--- src/rtl/controle_mult_escalar.sv ---
// ---------------------------------------------------------------------------
// controle_mult_escalar
//
// Purpose:
//    Sequencer that computes nova_matriz_A = num_inteiro * matriz_A for a
//    packed 5x5 matrix of signed 8-bit elements. A single signed multiplier
//    is reused for every element, so one element is handled per clock.
//    Each product is saturated to the signed 8-bit range, and the number of
//    saturated elements is reported. The visible result register is only
//    updated when the whole matrix has been computed.
//
// Ports:
//    clk            system clock, rising edge
//    rst            asynchronous, active-high reset
//    start          request pulse, only sampled while idle
//    matriz_A       packed signed matrix, element k at [k*LARGURA +: LARGURA]
//    num_inteiro    signed scalar
//    nova_matriz_A  registered result matrix, same packing as matriz_A
//    busy           high while elements are being computed
//    done           one-cycle pulse when nova_matriz_A holds a new result
//    sat_count      number of saturated elements in the last operation
// ---------------------------------------------------------------------------
module controle_mult_escalar #(
   parameter int N_ELEM  = 25,
   parameter int LARGURA = 8
) (
   input  logic                        clk,
   input  logic                        rst,
   input  logic                        start,
   input  logic [N_ELEM*LARGURA-1:0]   matriz_A,
   input  logic [LARGURA-1:0]          num_inteiro,
   output logic [N_ELEM*LARGURA-1:0]   nova_matriz_A,
   output logic                        busy,
   output logic                        done,
   output logic [4:0]                  sat_count
);

   localparam int IDX_W  = $clog2(N_ELEM);
   localparam int MAT_W  = N_ELEM * LARGURA;
   localparam int PROD_W = 2 * LARGURA;

   localparam logic signed [PROD_W-1:0] SAT_MAX  = PROD_W'((1 << (LARGURA - 1)) - 1);
   localparam logic signed [PROD_W-1:0] SAT_MIN  = PROD_W'(-(1 << (LARGURA - 1)));
   localparam logic [IDX_W-1:0]         LAST_IDX = IDX_W'(N_ELEM - 1);

   typedef enum logic [1:0] {
      IDLE,
      CALC,
      FIM
   } state_t;

   state_t                     r_state;
   state_t                     w_nextState;

   logic [MAT_W-1:0]           r_matA;
   logic signed [LARGURA-1:0]  r_scalar;
   logic [MAT_W-1:0]           r_shadow;
   logic [MAT_W-1:0]           r_novaMatriz;
   logic [IDX_W-1:0]           r_idx;
   logic [4:0]                 r_satCnt;
   logic [4:0]                 r_satCount;
   logic                       r_busy;
   logic                       r_done;

   logic                       w_load;
   logic                       w_step;
   logic                       w_finish;
   logic                       w_lastIdx;
   logic signed [LARGURA-1:0]  w_elem;
   logic signed [PROD_W-1:0]   w_prod;
   logic [LARGURA-1:0]         w_satElem;
   logic                       w_isSat;
   logic [MAT_W-1:0]           w_shadowNext;
   logic [4:0]                 w_satCntNext;

   assign w_lastIdx = (r_idx == LAST_IDX);

   // Operand for the current element comes from the latched copy of the
   // input matrix, so input changes during an operation have no effect.
   assign w_elem = r_matA[int'(r_idx)*LARGURA +: LARGURA];
   assign w_prod = w_elem * r_scalar;

   // Clamp the full-width product into the signed element range; values
   // already in range survive truncation unchanged.
   always_comb begin
      w_satElem = w_prod[LARGURA-1:0];
      w_isSat   = 1'b0;
      if (w_prod > SAT_MAX) begin
         w_satElem = SAT_MAX[LARGURA-1:0];
         w_isSat   = 1'b1;
      end else if (w_prod < SAT_MIN) begin
         w_satElem = SAT_MIN[LARGURA-1:0];
         w_isSat   = 1'b1;
      end
   end

   // Shadow matrix with the current element merged in. On the last element
   // this merged value is what gets published, so the final element does
   // not need an extra cycle to land in the shadow first.
   always_comb begin
      w_shadowNext = r_shadow;
      w_shadowNext[int'(r_idx)*LARGURA +: LARGURA] = w_satElem;
      w_satCntNext = r_satCnt + 5'(w_isSat);
   end

   // State register.
   always_ff @(posedge clk or posedge rst) begin
      if (rst) begin
         r_state <= IDLE;
      end else begin
         r_state <= w_nextState;
      end
   end

   // Next-state logic plus the control strobes the datapath acts on.
   // Start is only looked at while idle; there is no request queue.
   always_comb begin
      w_nextState = r_state;
      w_load      = 1'b0;
      w_step      = 1'b0;
      w_finish    = 1'b0;
      case (r_state)
         IDLE: begin
            if (start) begin
               w_nextState = CALC;
               w_load      = 1'b1;
            end
         end
         CALC: begin
            w_step = 1'b1;
            if (w_lastIdx) begin
               w_nextState = FIM;
               w_finish    = 1'b1;
            end
         end
         FIM: begin
            w_nextState = IDLE;
         end
         default: begin
            w_nextState = IDLE;
         end
      endcase
   end

   // Datapath: operand capture, per-element shadow update and publication
   // of the completed result. busy and done are registered copies of the
   // upcoming state so they are glitch-free and never overlap.
   always_ff @(posedge clk or posedge rst) begin
      if (rst) begin
         r_matA       <= '0;
         r_scalar     <= '0;
         r_shadow     <= '0;
         r_novaMatriz <= '0;
         r_idx        <= '0;
         r_satCnt     <= '0;
         r_satCount   <= '0;
         r_busy       <= 1'b0;
         r_done       <= 1'b0;
      end else begin
         r_busy <= (w_nextState == CALC);
         r_done <= (w_nextState == FIM);
         if (w_load) begin
            r_matA   <= matriz_A;
            r_scalar <= num_inteiro;
            r_shadow <= '0;
            r_satCnt <= '0;
            r_idx    <= '0;
         end else if (w_step) begin
            r_shadow <= w_shadowNext;
            r_satCnt <= w_satCntNext;
            if (!w_lastIdx) begin
               r_idx <= r_idx + 1'b1;
            end
         end
         if (w_finish) begin
            r_novaMatriz <= w_shadowNext;
            r_satCount   <= w_satCntNext;
         end
      end
   end

   assign nova_matriz_A = r_novaMatriz;
   assign sat_count     = r_satCount;
   assign busy          = r_busy;
   assign done          = r_done;

endmodule

--- config.mk ---
export PLATFORM = asap7
export DESIGN_NAME = controle_mult_escalar
export DESIGN_NICKNAME = d
export VERILOG_FILES = /design/src/rtl/controle_mult_escalar.sv
export SDC_FILE = /design/constraint.sdc
export NUM_CORES = 2
export LEC_CHECK = 0
export ABC_AREA = 1
export BUFFER_PORTS_ARGS = -buffer_cell BUFx2_ASAP7_75t_R
export CAP_MARGIN = 0
export CORE_AREA = 2 2 24.4 46.8
export CORNER = TC
export CTS_CLUSTER_SIZE = 16
export DETAILED_ROUTE_END_ITERATION = 7
export DIE_AREA = 0 0 26.4 48.8
export HOLD_SLACK_MARGIN = 6.0
export MAX_ROUTING_LAYER = M5
export PLACE_DENSITY = 0.77
export SETUP_SLACK_MARGIN = 40.0
export SYNTH_ARGS = -nofsm -noshare
export SYNTH_HDL_FRONTEND = slang
export SYNTH_SLANG_ARGS = --single-unit
--- constraint.sdc ---
# times in ps, capacitances in fF
create_clock -name clk -period 6100 [get_ports clk]
set_input_delay 1220 -clock clk [delete_from_list [all_inputs] [get_ports clk]]
set_output_delay 1220 -clock clk [all_outputs]
set_load 5 [all_outputs]
--- asap7_excerpts/config.mk ---
# Some lines of asap7/config.mk
# A value set with ?= is a default, which the design's own settings replace.
export DONT_USE_CELLS          = *x1p*_ASAP7* *xp*_ASAP7*
export DONT_USE_CELLS          += SDF* ICG*
export IO_PLACER_H             ?= M4
export IO_PLACER_V             ?= M5
export MIN_ROUTING_LAYER       ?= M2
export MIN_CLK_ROUTING_LAYER   ?= M4
export MAX_ROUTING_LAYER       ?= M7
--- asap7_excerpts/tech.lef ---
# Some lines of asap7/lef/asap7_tech_1x_201209.lef
LAYER M1
  TYPE ROUTING ;
  DIRECTION VERTICAL ;
  PITCH 0.036 ;
  WIDTH 0.018 ;
END M1
LAYER M2
  TYPE ROUTING ;
  DIRECTION HORIZONTAL ;
  WIDTH 0.018 ;
  PITCH 0.045 0.036 ;
END M2
LAYER M3
  TYPE ROUTING ;
  DIRECTION VERTICAL ;
  PITCH 0.036 ;
  WIDTH 0.018 ;
END M3
LAYER M4
  TYPE ROUTING ;
  DIRECTION HORIZONTAL ;
  PITCH 0.048 ;
  WIDTH 0.024 ;
END M4
LAYER M5
  TYPE ROUTING ;
  DIRECTION VERTICAL ;
  PITCH 0.048 ;
  WIDTH 0.024 ;
END M5
LAYER M6
  TYPE ROUTING ;
  DIRECTION HORIZONTAL ;
  PITCH 0.064 ;
  WIDTH 0.032 ;
END M6
LAYER M7
  TYPE ROUTING ;
  DIRECTION VERTICAL ;
  PITCH 0.064 ;
  WIDTH 0.032 ;
  TYPE ROUTING ;
  DIRECTION VERTICAL ;
END M7
# Some lines of asap7/lef/asap7sc7p5t_28_R_1x_220121a.lef
SITE asap7sc7p5t
  CLASS CORE ;
  SIZE 0.054 BY 0.270 ;
END asap7sc7p5t
--- asap7_excerpts/setRC.tcl ---
# Some lines of asap7/setRC.tcl
# Resistance in kohm and capacitance in fF, per um of wire. Final timing uses extracted values instead.
set_layer_rc -layer M2 -resistance 4.62311E-02 -capacitance 1.84542E-01
set_layer_rc -layer M3 -resistance 3.63251E-02 -capacitance 1.53955E-01
set_layer_rc -layer M4 -resistance 2.03083E-02 -capacitance 1.89434E-01
set_layer_rc -layer M5 -resistance 1.93005E-02 -capacitance 1.71593E-01
set_layer_rc -layer M6 -resistance 1.18619E-02 -capacitance 1.76146E-01
set_layer_rc -layer M7 -resistance 1.25311E-02 -capacitance 1.47030E-01
set_wire_rc -signal -resistance 3.23151E-02 -capacitance 1.73323E-01
set_wire_rc -clock -resistance 5.13971E-02 -capacitance 1.44549E-01
--- asap7_excerpts/cells.lib ---
/* An excerpt, not the whole library; the values are those that the flow read. It holds, for a
   selection of cell families, the type with the most instances after synthesis. It also covers part
   of the worst setup path after layout. Some of that path's arcs have their delay table, with only
   the index points near the path's slews and loads. Of an arc's conditions, only those that set its
   delay on the path are kept. The other tables are samples, cut to their first index points. All
   files have the units and conditions of the first. Everything else is left out. */
/* asap7/lib/NLDM/asap7sc7p5t_AO_RVT_TT_nldm_211120.lib.gz */
library (asap7sc7p5t_AO_RVT_TT_nldm_211120) {
  delay_model : table_lookup;
  capacitive_load_unit (1,ff);
  leakage_power_unit : "1pW";
  time_unit : "1ps";
  voltage_unit : "1V";
  nom_temperature : 25;
  nom_voltage : 0.7;
  operating_conditions (PVT_0P7V_25C) {
    process : 1;
    temperature : 25;
    voltage : 0.7;
  }
  lu_table_template (delay_template_7x7_x1) {
    variable_1 : input_net_transition;
    variable_2 : total_output_net_capacitance;
  }
  cell (AO21x1_ASAP7_75t_R) {
    area : 0.08748;
    leakage_power () {
      value : 121.333;
    }
    pin (Y) {
      direction : output;
      function : "(A1 * A2) + (B)";
      timing () {
        related_pin : "B";
        timing_sense : positive_unate;
        timing_type : combinational;
        when : "(!A1 * A2)";
        cell_fall (delay_template_7x7_x1) {
          index_1 ("40, 80");
          index_2 ("0.72, 1.44, 2.88");
          values ( \
            "28.9417, 32.0751, 37.433", \
            "35.149, 38.4277, 43.9538" \
          );
        }
      }
    }
    pin (A1) {
      direction : input;
      capacitance : 0.556025;
    }
    pin (A2) {
      direction : input;
      capacitance : 0.57002;
    }
    pin (B) {
      direction : input;
      capacitance : 0.570737;
    }
  }
}
/* asap7/lib/NLDM/asap7sc7p5t_INVBUF_RVT_TT_nldm_220122.lib.gz */
library (asap7sc7p5t_INVBUF_RVT_TT_nldm_211120) {
  lu_table_template (delay_template_7x7_x1) {
    variable_1 : input_net_transition;
    variable_2 : total_output_net_capacitance;
  }
  cell (BUFx2_ASAP7_75t_R) {
    area : 0.0729;
    leakage_power () {
      value : 136.426;
    }
    pin (Y) {
      direction : output;
      function : "A";
      timing () {
        related_pin : "A";
        timing_sense : positive_unate;
        timing_type : combinational;
        cell_rise (delay_template_7x7_x1) {
          index_1 ("5, 10");
          index_2 ("1.44, 2.88");
          values ( \
            "17.1391, 20.4947", \
            "18.9382, 22.2233" \
          );
        }
      }
    }
    pin (A) {
      direction : input;
      capacitance : 0.534279;
    }
  }
  cell (BUFx3_ASAP7_75t_R) {
    area : 0.08748;
    pin (Y) {
      direction : output;
      function : "A";
      timing () {
        related_pin : "A";
        timing_sense : positive_unate;
        timing_type : combinational;
        cell_rise (delay_template_7x7_x1) {
          index_1 ("160, 320");
          index_2 ("46.08, 92.16");
          values ( \
            "103.187, 164.469", \
            "115.86, 176.886" \
          );
        }
      }
    }
    pin (A) {
      direction : input;
      capacitance : 0.62959;
    }
  }
  cell (BUFx6f_ASAP7_75t_R) {
    area : 0.1458;
    pin (Y) {
      direction : output;
      function : "A";
      timing () {
        related_pin : "A";
        timing_sense : positive_unate;
        timing_type : combinational;
        cell_rise (delay_template_7x7_x1) {
          index_1 ("160, 320");
          index_2 ("46.08, 92.16, 184.32");
          values ( \
            "71.342, 102.21, 164.215", \
            "83.7605, 114.497, 176.085" \
          );
        }
      }
    }
    pin (A) {
      direction : input;
      capacitance : 1.20287;
    }
  }
  cell (INVx1_ASAP7_75t_R) {
    area : 0.04374;
    leakage_power () {
      value : 51.1588;
    }
    pin (Y) {
      direction : output;
      function : "!A";
    }
    pin (A) {
      direction : input;
      capacitance : 0.619928;
    }
  }
}
/* asap7/lib/NLDM/asap7sc7p5t_SEQ_RVT_TT_nldm_220123.lib */
library (asap7sc7p5t_SEQ_RVT_TT_nldm_220123) {
  power_lut_template (passive_power_template_7x1) {
    variable_1 : input_transition_time;
  }
  cell (DFFASRHQNx1_ASAP7_75t_R) {
    area : 0.37908;
    leakage_power () {
      value : 288.555;
    }
    pin (QN) {
      direction : output;
      function : "IQN";
    }
    pin (CLK) {
      direction : input;
      capacitance : 0.462899;
      internal_power () {
        when : "(!D * !RESETN * !SETN * !QN)";
        rise_power (passive_power_template_7x1) {
          index_1 ("5, 10");
          values ( \
            "0.267014, 0.264108" \
          );
        }
      }
    }
    pin (D) {
      direction : input;
      capacitance : 0.561679;
    }
    pin (RESETN) {
      direction : input;
      capacitance : 0.73979;
    }
    pin (SETN) {
      direction : input;
      capacitance : 1.07945;
    }
    ff (IQN,IQNN) {
      clear : "!SETN";
      clocked_on : "CLK";
      next_state : "!D";
      preset : "!RESETN";
    }
  }
}
/* asap7/lib/NLDM/asap7sc7p5t_SIMPLE_RVT_TT_nldm_211120.lib.gz */
library (asap7sc7p5t_SIMPLE_RVT_TT_nldm_211120) {
  lu_table_template (delay_template_7x7_x1) {
    variable_1 : input_net_transition;
    variable_2 : total_output_net_capacitance;
  }
  power_lut_template (power_template_7x7_x1) {
    variable_1 : input_transition_time;
    variable_2 : total_output_net_capacitance;
  }
  cell (AND3x1_ASAP7_75t_R) {
    area : 0.08748;
    pin (Y) {
      direction : output;
      function : "(A * B * C)";
      timing () {
        related_pin : "C";
        timing_sense : positive_unate;
        timing_type : combinational;
        cell_rise (delay_template_7x7_x1) {
          index_1 ("10, 20");
          index_2 ("5.76, 11.52, 23.04, 46.08");
          values ( \
            "46.3021, 69.1707, 114.61, 205.326", \
            "48.0218, 70.8849, 116.319, 207.043" \
          );
        }
      }
    }
    pin (A) {
      direction : input;
      capacitance : 0.589755;
    }
    pin (B) {
      direction : input;
      capacitance : 0.553015;
    }
    pin (C) {
      direction : input;
      capacitance : 0.55229;
    }
  }
  cell (NOR2x1_ASAP7_75t_R) {
    area : 0.08748;
    leakage_power () {
      value : 82.0628;
    }
    pin (Y) {
      direction : output;
      function : "(!A * !B)";
      timing () {
        related_pin : "B";
        timing_sense : negative_unate;
        timing_type : combinational;
        cell_fall (delay_template_7x7_x1) {
          index_1 ("160, 320");
          index_2 ("0.72, 1.44");
          values ( \
            "26.9752, 34.8514", \
            "36.3657, 47.0843" \
          );
        }
      }
      internal_power () {
        related_pin : "B";
        rise_power (power_template_7x7_x1) {
          index_1 ("5, 10");
          index_2 ("0.72, 1.44, 2.88");
          values ( \
            "0.228081, 0.232551, 0.235763", \
            "0.22085, 0.227728, 0.229636" \
          );
        }
      }
    }
    pin (A) {
      direction : input;
      capacitance : 1.00136;
    }
    pin (B) {
      direction : input;
      capacitance : 1.01718;
    }
  }
}
Word level (Yosys, flattened, before mapping)
Index checks and enable logic that the tools add are counted.

Add/sub/neg operators: 3. Reduce and logical (&&, ||, !) cells: 3. $lt $le $gt $ge: 2. Muxes and demuxes: 20. Div/mod/pow operators: 0. Equality and inequality tests: 5. Bitwise logic cells: 0. Multipliers: 1. Shift operators: 3.

Operator list (number): $mux 200 (2); $bwmux 200 (1); $shift 8x33->200 const A (1); $shiftx 200x9->8 (1); $shiftx 8x33->200 (1); $neg 8->33 (1); $mux 5 (5); $gt 16x8->1 const B (1); $lt 16x8->1 const B (1); $mul 8x8->16 (1); $mux 8 (2); $mux 1 (7); $add 5x1->5 (1); $add 5x1->5 const B (1); $eq 5x5->1 const B (1); $eq 2x1->1 const B (2); $mux 2 (2); $pmux 2 s2 (1); $eq 2x2->1 const B (1); $logic_not 2->1 (1); $ne 2x2->1 const B (1); $reduce_and 2->1 (1); $reduce_bool 2->1 (1).

Bits in latches: 0. Flip-flop bits (word level): 627. Memories: 0. Logic and storage cells: 47. Output and inout bits: 207. RAM bits: 0. Memory bits (read-only): 0.

Logic depth before layout (Yosys ltp)
Depth after elaboration: 9. Mapped depth: 40. Mapped depth without buffers: 35.

Worst setup path before layout
OpenSTA, ideal clock, no wires.

Path type: input-to-reg. Start: input port start. End: register r_idx[3]. Library setup time: 20.7 ps. Arrival time: 1424.2 ps. Stages: 9. Buffers on the path: 1. Setup slack: 4655.1 ps. Path through: AND3x1 > BUFx2 > NOR2x1 > AO21x1 > INVx1 > AND3x1 > INVx1 > NAND2x1 > AND3x1.

Cells in the longest elaborated chain, start to end: 4. Elaborated cells between the ends (all ways): 6. Those cells by class: 1 x eq/ne; 3 x mux; 2 x reduce/logical.

RTL lines: start, declared (RTL line 29) `input logic start,`; $mux 1 * (RTL line 124) `if (start) begin`; $mux 1 * (RTL line 122) `case (r_state)`; $ne 2x2->1 (no line) / $reduce_bool 2->1 (equally long branches); $reduce_and 2->1 (no line); end signal, assigned (RTL line 172) `r_idx <= r_idx + 1'b1;`; end, declared (RTL line 59) `logic [IDX_W-1:0] r_idx;`.

Every way passes the cells marked *; elsewhere a longest branch is shown, timed or not. A chain may end at the register's enable or synchronous reset.

Worst setup path in the final report
Start: input port start. End: register r_scalar[5].

Cells in the longest elaborated chain, start to end: 2.

RTL lines: $mux 1 (RTL line 124); $mux 1 (RTL line 122); end signal, assigned (RTL line 164) `r_scalar <= num_inteiro;`; end, declared (RTL line 56) `logic signed [LARGURA-1:0] r_scalar;`.

No other way between the ends.

The excerpt's cells in the synthesized netlist
Instances and area: DFFASRHQNx1 (number 617, area 233.892 sq um); NOR2x1 (number 549, area 48.027 sq um); AO21x1 (number 477, area 41.728 sq um); INVx1 (number 466, area 20.383 sq um); BUFx2 (number 214, area 15.601 sq um); AND3x1 (number 39, area 3.412 sq um); BUFx3 (number 9, area 0.787 sq um); BUFx6f (number 6, area 0.875 sq um); other types (35) (number 980, area 118.754 sq um); total (number 3357, area 483.458 sq um).

Cell delays on the worst setup path of the routed design
With extracted wires. A load is pins plus wire; the timer also models wire resistance, so a delay can differ from the table's value at that load.

Path type: input-to-reg. Arrival at the input port: 1220.0 ps.

Arc by arc: BUFx2 (arc A to Y, transitions rise to rise, wire delay to the input 0.1 ps, input transition 0.2 ps, fanout 1, load capacitance 1.75 fF, arc delay 16.0 ps, output arrival 1236.1 ps); AND3x1 (arc C to Y, transitions rise to rise, wire delay to the input 0.4 ps, input transition 12.3 ps, fanout 22, load capacitance 22.18 fF, arc delay 105.6 ps, output arrival 1342.1 ps); BUFx6f (arc A to Y, transitions rise to rise, wire delay to the input 13.1 ps, input transition 217.8 ps, fanout 108, load capacitance 100.63 fF, arc delay 66.0 ps, output arrival 1421.2 ps); BUFx6f (arc A to Y, transitions rise to rise, wire delay to the input 91.1 ps, input transition 311.8 ps, fanout 123, load capacitance 111.71 fF, arc delay 93.8 ps, output arrival 1606.1 ps); BUFx3 (arc A to Y, transitions rise to rise, wire delay to the input 67.2 ps, input transition 274.5 ps, fanout 79, load capacitance 70.75 fF, arc delay 120.5 ps, output arrival 1793.8 ps); NOR2x1 (arc B to Y, transitions rise to fall, wire delay to the input 46.5 ps, input transition 275.0 ps, fanout 1, load capacitance 0.66 fF, arc delay 32.9 ps, output arrival 1873.2 ps); AO21x1 (arc B to Y, transitions fall to fall, wire delay to the input 0.0 ps, input transition 40.6 ps, fanout 1, load capacitance 0.73 fF, arc delay 29.0 ps, output arrival 1902.3 ps).

Arrival time: 1902.3 ps. Data required time: 6177.3 ps. Setup slack: 4275.0 ps.

==> metrics.txt <==
first-pass GRT wire length=roughly 18 mm; H-tree levels=2; critical path's slowest cell=BUFx3; DRC violations left=0; TritonCTS clock tree=done; cell count of the worst reg-to-reg path=35; total grt overflow=0; TritonCTS buffer count=between 40 and 50; Tot GR Track Use=0.145; Setup Crit Path Kind=input port to register; Final TNS setup=0 ps; Core Footprint=994 um^2; nets=4495; share of layout cells above drive strength 1=0.187; initial DRC count=912; DP HPWL=9.00 mm; YS warnings=1; Slew headroom=0.0234; sequential element share of the synthesized area=0.484; total number of vias=33089; Die X=around 26 um; shortest period the worst path allows=1825 ps; pin count of the biggest net entering global routing=124; Starting Density=0.487; Max Cap Viol=0; Startpoint Class=input port; Gates resized, CTS repair=0; CP delay by family, top=buffers and inverters; crit path cell chain=BUFx2 > AND3x1 > BUFx6f > BUFx6f > BUFx3 > NOR2x1 > AO21x1; Setup violations, final=0; Die ar.=0.00129 mm^2; Post-CTS Setup Repair Bufs=0; routed wl M4=1.63 mm; Final Max Slew Viols=0; WL/cell=2.68 um; n_diodes=0; Final Non-Filler Cells=4572; CP max FO=about 120; Routed WL=~12 mm; crit path capture type=register; hold depth=1; antenna viol nets, final=0; Vias/cell=7.24; Critical Path Stages=7; Slew @ Worst Pin=313 ps; FMAX=548 MHz; chip height=~49 um; Syn Inst Count=about 3400; total instance count after detailed placement=4523; Final Cycle Share=0.299; vias in the first global route=30493; total I/O pin count=418; RSZ-0062 raised after global routing=no; Crit path buffers/inverters=4; Clk pin slew, worst setup/hold paths=13 ps; Core Rows=165; Yosys reg bits=617; RD Place Congestion=0.638; Post-Route Skew=11.6 ps; CTS Hold Bufs=0; Synth cell types=between 40 and 50; CP Data Required Time=around 6000 ps; outcome=complete, no violations; root buffer cell=BUFx16f; DRT M2 WL=3.74 mm; synthesized area per cell=~0.14 um^2; CTS sink count=617; M3 WL=between 6 and 7 mm; most used cell, CP=BUFx6f; area grow syn2layout=15.0%; clock buffer depth=3; crit-path max cell delay=121 ps; Hold Crit Class=register to register; latest clock arrival within the worst-skew pair=91 ps; async set or reset register ratio after synthesis=1.00; I/O Buffers=between 400 and 500; final hold vios=0; Detailed Routing Iterations Pass 1=5; synthesized cell area=about 480 um^2; Worst EP arrival=between 1500 and 2000 ps; Main synth FF type=DFFASRHQNx1
-- worst reg2reg max path, delay by kind of cell (launching register included) --
kind            cells  stage delay [ps]
compound gates     14              573
simple gates        7              207
buf+inv            10              417
flops               1              141
fa+ha+maj           4              223
-- layout by cell type (no fill, tap or decap), types with 7 or more instances in the layout --
cell and instances:
DFFASRHQNx1 617, BUFx24 39, XOR2x2 37, AO21x1 477, AND2x2 56, TIEHIx1 617, INVx1 460, NAND2x1 141
BUFx3 32, AO32x1 28, AOI21x1 113, NOR2x1 549, OAI21x1 117, NOR3x1 9, NAND3x1 9, OA21x2 105
OR3x1 32, AND3x1 39, OA22x2 44, AO22x1 71, FAx1 45, OA211x2 15, AO221x1 7, BUFx2 417
OAI22x1 101
-- logic make-up after synthesis --
logic type                 count (synthesis)  synth area share
AOI/OAI and AO/OA                       1091             0.244
and+or+nand+nor                          855             0.159
buffers and inverters                    707            0.0803
DFF                                      617             0.484
adders and majority gates                 46            0.0193
xor gates and xnor gates                  40            0.0133
other                                      1         0.0000905
-- cell usage after synthesis, types with 5 or more instances --
cell,count,area (um^2)
DFFASRHQNx1,617,234
NOR3x1,9,1.44
NAND3x1,9,1.44
BUFx3,9,0.787
AND2x2,56,4.90
OAI22x1,101,14.7
AOI21x1,113,13.2
FAx1,45,9.19
OR3x1,32,2.80
OA21x2,105,10.7
AO32x1,28,3.27
OR2x2,6,0.525
OA22x2,44,6.42
INVx1,466,20.4
AND3x1,39,3.41
AOI221x1,6,1.22
NAND2x1,141,12.3
OA211x2,15,1.75
AO22x1,71,9.32
NOR2x2,5,0.729
NOR2x1,549,48.0
BUFx2,214,15.6
AO21x1,477,41.7
XOR2x2,37,5.93
AO221x1,7,1.02
OAI21x1,117,13.6
BUFx6f,6,0.875
-- path summary, 6_finish.rpt --
kind	from	to	slack [ps]
worst max-delay path	start	r_scalar[5]	4275
worst min-delay path	nova_matriz_A[198]	nova_matriz_A[198]	57
worst max register to register	r_idx[1]	r_shadow[35]	4512
worst min register to register	nova_matriz_A[198]	nova_matriz_A[198]	57
max in group asynchronous	rst	r_shadow[156]	4527
min in group asynchronous	rst	r_matA[12]	1142
-- per-layer routing --
metal | share of wire | vias up | GRT usage
M1 | - | 11932 | -
M2 | 0.31 | 18499 | 0.223
M3 | 0.52 | 2390 | 0.248
M4 | 0.13 | 268 | 0.0424
M5 | 0.038 | 0 | 0.0276
M6 | 0 | 0 | -
M7 | 0 | - | -
-- state kept, by name (all words and copies together) (netlist names) --
name           count
done               1
nova_matriz_A    200
r_idx              5
r_matA           200
r_satCnt           5
r_scalar           8
r_shadow         192
r_state            1
sat_count          5
-- metrics by stage --
step | util | hold WS [ps] | instance area, um^2 | setup slack (ps)
floorplan | - | 54.1 | 510 | 3153
global placement | 0.540 | 55.8 | 536 | 4291
CTS | 0.560 | 56.7 | 556 | 4383
finish | 0.560 | 56.7 | 556 | 4275
global route | 0.560 | 58.4 | 556 | 4299
detailed placement | 0.540 | 56.5 | 536 | 4287
-- layout make-up --
cell class                 count  area (um^2)
tie                          617         27.0
sequential                   617          234
tap                          330         9.62
clock inverter                 4        0.919
timing repair buffer         453         33.8
clock buffer                  45         18.9
multi-input combinational   2032          211
inverter                     474         21.2
fill                        5019          438
Power is left out: the tool's default activity adds up to more than one toggle a clock period on the data nets, which glitch-free logic cannot reach.
